## config.mk

```make
export PLATFORM = asap7
export DESIGN_NAME = defuzz_centroid
export DESIGN_NICKNAME = d
export VERILOG_FILES = /design/src/rtl/defuzz_centroid.sv
export SDC_FILE = /design/constraint.sdc
export NUM_CORES = 1
export LEC_CHECK = 0
export ABC_AREA = 0
export BUFFER_PORTS_ARGS = -buffer_cell BUFx2_ASAP7_75t_R
export CAP_MARGIN = 20
export CORE_MARGIN = 1.2
export CORE_UTILIZATION = 56
export CORNER = WC
export DETAILED_ROUTE_END_ITERATION = 12
export PLACE_DENSITY_LB_ADDON = 0.3
export SYNTH_ARGS = -nofsm -noshare
export SYNTH_HDL_FRONTEND = slang
export SYNTH_SLANG_ARGS = --single-unit
```

## constraint.sdc

```tcl
# times in ps, capacitances in fF
create_clock -name clk_i -period 1670 [get_ports clk_i]
set_input_delay 167 -clock clk_i [delete_from_list [all_inputs] [get_ports clk_i]]
set_output_delay 167 -clock clk_i [all_outputs]
set_load 10 [all_outputs]
```

## src/rtl/defuzz_centroid.sv

```systemverilog
// Centroid defuzzifier: one MAC per cycle over N_SETS singletons, then a serial restoring divide.
// Optional output slew limiting is enabled by defining DEFUZZ_RATE_LIMIT_EN.
module defuzz_centroid #(
  parameter int unsigned N_SETS   = 11,
  parameter int unsigned MU_W     = 8,
  parameter int unsigned DUTY_W   = 8,
  parameter logic [N_SETS*DUTY_W-1:0] CENTERS = {8'd255, 8'd229, 8'd204, 8'd178, 8'd153, 8'd127,
                                                 8'd102, 8'd76, 8'd51, 8'd25, 8'd0},
  parameter int unsigned MAX_STEP = 16
) (
  input  logic                     clk_i,
  input  logic                     rst_i,
  input  logic                     in_valid_i,
  output logic                     in_ready_o,
  input  logic [N_SETS*MU_W-1:0]   mu_vec_i,
  output logic                     out_valid_o,
  output logic [DUTY_W-1:0]        pwm_duty_o,
  output logic                     zero_fire_o
);

  localparam int unsigned NUM_W = MU_W + DUTY_W + $clog2(N_SETS);
  localparam int unsigned DEN_W = MU_W + $clog2(N_SETS);
  localparam int unsigned CNT_W = $clog2(N_SETS + DUTY_W);

  typedef enum logic [1:0] {StIdle, StAccum, StDivide, StDone} state_e;

  state_e                   state_q, state_d;
  logic [N_SETS*MU_W-1:0]   mu_q, mu_d;
  logic [NUM_W-1:0]         num_q, num_d;
  logic [DEN_W-1:0]         den_q, den_d;
  logic [NUM_W-1:0]         div_q, div_d;
  logic [DUTY_W-1:0]        quo_q, quo_d;
  logic [CNT_W-1:0]         idx_q, idx_d;
  logic [DUTY_W-1:0]        duty_q, duty_d;
  logic                     zero_q, zero_d;
  logic                     valid_q, valid_d;

  logic [MU_W-1:0]          mu_cur;
  logic [DUTY_W-1:0]        c_cur;
  logic [MU_W+DUTY_W-1:0]   prod;
  logic                     rem_ge;
  logic [DUTY_W-1:0]        next_duty;

  assign mu_cur = mu_q[idx_q*MU_W +: MU_W];
  assign c_cur  = CENTERS[idx_q*DUTY_W +: DUTY_W];
  assign prod   = mu_cur * c_cur;
  assign rem_ge = (num_q >= div_q);

`ifdef DEFUZZ_RATE_LIMIT_EN
  localparam logic signed [DUTY_W+1:0] MaxStepS = (DUTY_W+2)'(MAX_STEP);
  logic signed [DUTY_W+1:0] step;

  assign step = $signed({2'b00, quo_q}) - $signed({2'b00, duty_q});

  always_comb begin
    next_duty = quo_q;
    if (step > MaxStepS) begin
      next_duty = duty_q + DUTY_W'(MAX_STEP);
    end else if (step < -MaxStepS) begin
      next_duty = duty_q - DUTY_W'(MAX_STEP);
    end
  end
`else
  // MAX_STEP only matters when slew limiting is built in.
  logic unused_max_step;
  assign unused_max_step = ^MAX_STEP;
  assign next_duty       = quo_q;
`endif

  always_comb begin
    state_d    = state_q;
    mu_d       = mu_q;
    num_d      = num_q;
    den_d      = den_q;
    div_d      = div_q;
    quo_d      = quo_q;
    idx_d      = idx_q;
    duty_d     = duty_q;
    zero_d     = zero_q;
    valid_d    = 1'b0;
    in_ready_o = (state_q == StIdle);

    unique case (state_q)
      StIdle: begin
        if (in_valid_i) begin
          mu_d    = mu_vec_i;
          num_d   = '0;
          den_d   = '0;
          idx_d   = '0;
          state_d = StAccum;
        end
      end
      StAccum: begin
        num_d = num_q + NUM_W'(prod);
        den_d = den_q + DEN_W'(mu_cur);
        idx_d = idx_q + 1'b1;
        if (idx_q == CNT_W'(N_SETS - 1)) begin
          idx_d = '0;
          // Divisor pre-aligned to the quotient MSB; shifted right once per step.
          div_d   = NUM_W'(den_d) << (DUTY_W - 1);
          state_d = (den_d == '0) ? StDone : StDivide;
        end
      end
      StDivide: begin
        if (rem_ge) begin
          num_d = num_q - div_q;
        end
        quo_d = {quo_q[DUTY_W-2:0], rem_ge};
        div_d = div_q >> 1;
        idx_d = idx_q + 1'b1;
        if (idx_q == CNT_W'(DUTY_W - 1)) begin
          state_d = StDone;
        end
      end
      StDone: begin
        valid_d = 1'b1;
        state_d = StIdle;
        if (den_q == '0) begin
          zero_d = 1'b1;
        end else begin
          zero_d = 1'b0;
          duty_d = next_duty;
        end
      end
      default: state_d = StIdle;
    endcase
  end

  always_ff @(posedge clk_i) begin
    if (rst_i) begin
      state_q <= StIdle;
      mu_q    <= '0;
      num_q   <= '0;
      den_q   <= '0;
      div_q   <= '0;
      quo_q   <= '0;
      idx_q   <= '0;
      duty_q  <= '0;
      zero_q  <= 1'b0;
      valid_q <= 1'b0;
    end else begin
      state_q <= state_d;
      mu_q    <= mu_d;
      num_q   <= num_d;
      den_q   <= den_d;
      div_q   <= div_d;
      quo_q   <= quo_d;
      idx_q   <= idx_d;
      duty_q  <= duty_d;
      zero_q  <= zero_d;
      valid_q <= valid_d;
    end
  end

  assign out_valid_o = valid_q;
  assign pwm_duty_o  = duty_q;
  assign zero_fire_o = zero_q;

endmodule

```

==> reports/qor.csv, run 1 <==
metric,value,unit
WP depth,26,
Core Rows,66,
cell-internal power,0.1705,mW
Rel. slew slack,0.09682,
WL final,3.776,mm
cell family contributing the most delay on the critical path,adder cells,
Final #Nets,1591,
CP endpoint,num_q[18]$_SDFFE_PP0P_,
drt wl/cell,2.379,µm
crit path max fanout,57,
Ant. Diodes,0,
Sw Ratio,0.3089,
slowest CP cell,FAx1,
Clock Power Share,0.352,
Tightest Hold Check Type,input port to register,
cells resized by post-CTS repair,0,
GR Layer Usage M3,0.2353,
min Tclk post-route,1619,ps
Final Util,0.5801,
Synth Flop Type,DFFHQNx1,
post-DR vias/cell,7.925,
synth warn,1,
flop-to-flop setup slack,51,ps
Initial Util,0.5704,
Final Hold Viols,0,
1st-iter DRT viols,444,
gr busiest metal,M2,
post-synthesis instance area,183.3,µm²
maxcap violations,0,
clock buffer depth,2,
Comb power frac,0.237,
final setup vio count,0,
crit path launch type,register,
sequential area share after synthesis,0.2609,
boundary pin count,102,
CP arrival,1740,ps
"Largest stage delay, worst path",162,ps
Critical Path Start,idx_q[0]$_SDFFE_PP0P_,
largest net degree at the start of global routing,83,
vias in the first global route,11250,
hpwl dp,2.864,mm
CTS root buffer,BUFx4,
synthesized area per cell,0.1200,µm²
IO Port Bufs,101,
htree depth,4,
reg-to-reg endpoint,num_q[18]$_SDFFE_PP0P_,
postcts setup bufs,0,
Pleak,2364,nW
first-pass GRT wire length,5.865,mm
chip height,20.49,µm
CTS tree,done,
Synth Instances,1528,
synth unique cells,49,
Initial DRT Pass Iterations,4,
Slew Limit Fails,0,
Psw,0.07724,mW
Tot GR Track Use,0.1094,
clock sinks,164,
M4 usage,0.02796,
post-route ant nets,0,
PwrDens,1341,nW/µm²
status,finished clean,
Worst setup EP type,register,
"commonest non-fill, non-tap cells in the layout","OA211x2, DFFHQNx1, INVx1, NAND2x1, BUFx2",
setup TNS,0,ps
grt ovf,0,
Layout area overhead,1.710,%
RSZ-0062 raised after global routing,no,
Buffers & Inverters on Critical Path,3,
actual slew at the worst max-slew pin,289.0,ps
sequential share of power,0.411,
layout cell share with drive strength beyond 1,0.3979,
Syn Nets,1677,
"Reg clk slew, reported paths",30,ps
achievable frequency,617.6,MHz
hold buffer count at cts,0,
worst vdd ir,0.8419,mV
DR vias,12580,
GP Congestion,0.6075,
Core ar.,321.4,µm²
worst reg2reg path startpoint,idx_q[0]$_SDFFE_PP0P_,
Die Area,419.9,µm²
Clock Latency Late Sink,134,ps
worst reg2reg path depth,26,
CP Class,register to register,
fin crit share,0.9695,
Num CTS Buffers,17,
GR Util M2,0.2451,
"commonest non-fill, non-tap cell in the layout",OA211x2,
die width,20.49,µm
required time worst endpoint,1791,ps
register bit total from synthesis,164,
DRC Markers,0,
ys async rst share,0,
clock skew,12.18,ps
worst reg2reg max path: cells and delay by family (launching register included):
kind	cells	stage delay (ps)
fa+ha+maj	7	577
compound gates	8	422
simple gates	8	387
buf+inv	3	135
flops	1	89
cell type report:
class                      instances  area (µm²)
timing repair buffer             116       8.763
inverter                         165       7.348
clock buffer                      19       3.922
tap                              132       3.849
fill                            1648       135.0
clock inverter                    13       3.426
sequential                       164       47.85
multi-input combinational        978       111.3
stage by stage:
step	cell area [µm²]	setup slack, ps	total power [mW]	hold slack [ps]	cells
after floorplan	183.3	19.84	0.1615	83.07	1528
after global placement	179.1	87.04	0.1646	86.54	1555
after detailed placement	179.1	70.31	0.1649	87.02	1555
after CTS	186.4	57.03	0.2503	78.58	1587
after global routing	186.4	7.933	0.2566	73.08	1587
final	186.4	50.94	0.2501	81.51	1587
cell families (layout without fill, tap and decap cells):
| family | Yosys count | count (layout) | synth area share |
|---|---|---|---|
| compound gates | 393 | 393 | 0.2458 |
| xor+xnor | 79 | 79 | 0.06999 |
| fa+ha+maj | 90 | 90 | 0.08749 |
| buf+inv | 386 | 313 | 0.1320 |
| flops | 164 | 164 | 0.2609 |
| simple gates | 416 | 416 | 0.2038 |
power groups by stage:
stage	Sequential [mW]	Combinational, mW	Clock, mW
after global placement	0.106	0.0586	0
after floorplan	0.105	0.0566	0
after CTS	0.103	0.0592	0.0883
after detailed placement	0.106	0.0590	0
final	0.103	0.0593	0.0880
after global routing	0.103	0.0620	0.0916
synthesized netlist by cell type, types with 10 or more instances:
| cell type | count | area (µm²) |
|---|---|---|
| AND2x2 | 80 | 6.998 |
| AND3x1 | 45 | 3.937 |
| AND4x1 | 11 | 1.123 |
| AO21x1 | 98 | 8.573 |
| AO221x1 | 26 | 3.791 |
| AO32x1 | 11 | 1.283 |
| BUFx2 | 205 | 14.94 |
| BUFx3 | 10 | 0.8748 |
| DFFHQNx1 | 164 | 47.82 |
| FAx1 | 58 | 11.84 |
| INVx1 | 160 | 6.998 |
| MAJx2 | 32 | 4.199 |
| NAND2x1 | 156 | 13.65 |
| NOR2x1 | 40 | 3.499 |
| OA211x2 | 169 | 19.71 |
| OA21x2 | 39 | 3.980 |
| OR2x2 | 18 | 1.575 |
| OR3x1 | 48 | 4.199 |
| XNOR2x2 | 48 | 7.698 |
| XOR2x2 | 20 | 3.208 |
how the worst min path moves through the flow:
stage                                   startpoint                        to  slack (ps)  depth (start not counted)
after floorplan           zero_fire_o$_SDFFE_PP0P_  zero_fire_o$_SDFFE_PP0P_          83                          1
after global placement    zero_fire_o$_SDFFE_PP0P_  zero_fire_o$_SDFFE_PP0P_          87                          1
after detailed placement  zero_fire_o$_SDFFE_PP0P_  zero_fire_o$_SDFFE_PP0P_          87                          1
after CTS                             mu_vec_i[55]     mu_q[55]$_SDFFE_PP0P_          79                          2
after global routing                  mu_vec_i[32]     mu_q[32]$_SDFFE_PP0P_          73                          2
final                                  mu_vec_i[3]      mu_q[3]$_SDFFE_PP0P_          82                          2
flip-flops by register name (all words and copies together), names as in the netlist:
register	flops
div_q	19
state_q	2
mu_q	88
next_duty	8
idx_q	5
out_valid_o	1
den_q	12
zero_fire_o	1
pwm_duty_o	8
num_q	20
routing by layer:
layer	vias up	routed length [µm]
M3	744	1992
M4	84	346
M6	0	0
M1	4758	-
M5	0	84
M2	6991	1353
M7	-	0
No activity file was read; power rests on OpenSTA's default activity.
==> inputs of run 2 (changes only) <==
Settings changed: BUFFER_PORTS_ARGS -buffer_cell BUFx2_ASAP7_75t_R to default, CORE_UTILIZATION 56 to 58, DONT_BUFFER_PORTS from default to 1.
==> run 2 against run 1 <==
Cell area decreased by 3.8%. Routed wire length decreased by 1.2%. Total power decreased by 0.78%. Cell count decreased by 6.5%. First-iteration DRC count increased by 27%. Critical path type unchanged. Clock-buffer cell count increased by 1. Global-route usage increased by 0.080 points. Maximum frequency increased by 0.25%. Clock power increased by 2%. Non-clock buffer count decreased by 101. Core utilization decreased by 0.29 points.
==> reports/qor.csv, run 2 (synthesis results as in run 1) <==
metric,value,unit
status,finished clean,
crit path max fanout,57,
Clock Power Share,0.362,
layout cell share with drive strength beyond 1,0.3530,
GR Layer Usage M3,0.2313,
"commonest non-fill, non-tap cell in the layout",OA211x2,
cell-internal power,0.1701,mW
PwrDens,1383,nW/µm²
DRC Markers,0,
GR Util M2,0.2444,
largest net degree at the start of global routing,90,
required time worst endpoint,1791,ps
boundary pin count,102,
DR vias,12130,
WL final,3.731,mm
sequential share of power,0.414,
drt wl/cell,2.514,µm
GP Congestion,0.5730,
gr busiest metal,M2,
Clock Latency Late Sink,133,ps
CTS root buffer,BUFx4,
clock skew,12.11,ps
min Tclk post-route,1615,ps
RSZ-0062 raised after global routing,no,
hpwl dp,2.782,mm
M4 usage,0.03544,
DR WL M4,385,µm
Core Rows,65,
Final Hold Viols,0,
IO Port Bufs,0,
CP Class,register to register,
actual slew at the worst max-slew pin,251.8,ps
Initial DRT Pass Iterations,4,
final setup vio count,0,
Top reg by flops,mu_q,
Die Area,407.2,µm²
Num CTS Buffers,17,
die width,20.18,µm
Final Util,0.5772,
CP arrival,1736,ps
Psw,0.07584,mW
Top Registers,"mu_q: 88 flops, num_q: 20 flops, div_q: 19 flops",
M2 wire length,1.311,mm
worst vdd ir,0.8361,mV
Comb power frac,0.224,
Sw Ratio,0.3056,
htree depth,4,
first-pass GRT wire length,5.782,mm
post-DR vias/cell,8.177,
"Reg clk slew, reported paths",29,ps
Worst setup EP type,register,
maxcap violations,0,
achievable frequency,619.2,MHz
Core ar.,310.8,µm²
crit path launch type,register,
post-route ant nets,0,
setup TNS,0,ps
Tot GR Track Use,0.1102,
Final #Nets,1490,
M3 wire length,1.940,mm
Layout area overhead,-2.124,%
clock buffer depth,2,
fin crit share,0.9670,
cells resized by post-CTS repair,0,
Slew Limit Fails,0,
Ant. Diodes,0,
clock sinks,164,
CTS tree,done,
vias in the first global route,10950,
Post-DP Area,171.5,µm²
1st-iter DRT viols,563,
Rel. slew slack,0.2131,
Largest register FFs,88,
grt ovf,0,
"commonest non-fill, non-tap cells in the layout","OA211x2, DFFHQNx1, INVx1, NAND2x1, AO21x1",
Tightest Hold Check Type,input port to register,
chip height,20.18,µm
Initial Util,0.5897,
Pleak,2258,nW
post-route cell area,179.4,µm²
[run 2: layout make-up]
cell class	count	area, µm²
clock inverter	12	3.660
sequential	164	47.85
multi-input combinational	978	111.3
clock buffer	20	4.126
fill	1579	131.4
tap	130	3.791
inverter	165	7.348
timing repair buffer	15	1.356
[run 2: stage by stage]
step	cells	power (mW)	setup slack, ps	hold slack (ps)
after floorplan	1528	0.1615	19.84	83.07
after CTS	1482	0.2484	43.96	16.97
after detailed placement	1450	0.1609	58.45	85.75
after global placement	1450	0.1605	77.00	85.16
after global routing	1484	0.2544	1.114	16.77
final	1484	0.2482	55.04	26.22
[run 2: worst max-delay path, cell delays in order (launching register included)]
cell,delay (ps)
DFFHQNx2,98
BUFx6f,58
OA211x2,93
OA21x2,41
AO21x1,55
AND2x2,51
NAND2x1,31
FAx1,104
FAx1,160
INVx1,41
FAx1,53
OR3x1,58
AO221x1,45
AND4x2,35
INVx1,21
FAx1,39
MAJx2,59
OA221x2,55
OR3x1,43
OA211x2,63
MAJx2,51
OR3x1,52
AO21x1,34
AO21x1,31
OA211x2,61
MAJx2,51
OA211x2,51
OR3x1,45
[run 2: metal layers]
layer,part of all wire,up-vias
M1,-,4561
M2,0.35,6761
M3,0.52,727
M4,0.10,85
M5,0.025,0
M6,0,0
M7,0,-
[run 2: what timing repair did]
| item | 4_1_cts | 5_1_grt |
|---|---|---|
| hold buffers | 0 | 0 |
| setup endpoints to repair | 0 | 2 |
| setup buffers | 0 | 2 |
[run 2: power groups by stage]
stage	sequential, mW	combinational, mW	clock [mW]
after global placement	0.106	0.0548	0
after CTS	0.103	0.0553	0.0904
after detailed placement	0.106	0.0551	0
final	0.103	0.0557	0.0898
after floorplan	0.105	0.0566	0
after global routing	0.103	0.0581	0.0934
[run 2: worst paths after layout]
check | slack [ps] | startpoint | cells after the start | endpoint
max | 55 | idx_q[0]$_SDFFE_PP0P_ | 27 | num_q[18]$_SDFFE_PP0P_
min | 26 | rst_i | 1 | idx_q[3]$_SDFFE_PP0P_
max reg2reg | 55 | idx_q[0]$_SDFFE_PP0P_ | 27 | num_q[18]$_SDFFE_PP0P_
min reg2reg | 85 | zero_fire_o$_SDFFE_PP0P_ | 1 | zero_fire_o$_SDFFE_PP0P_
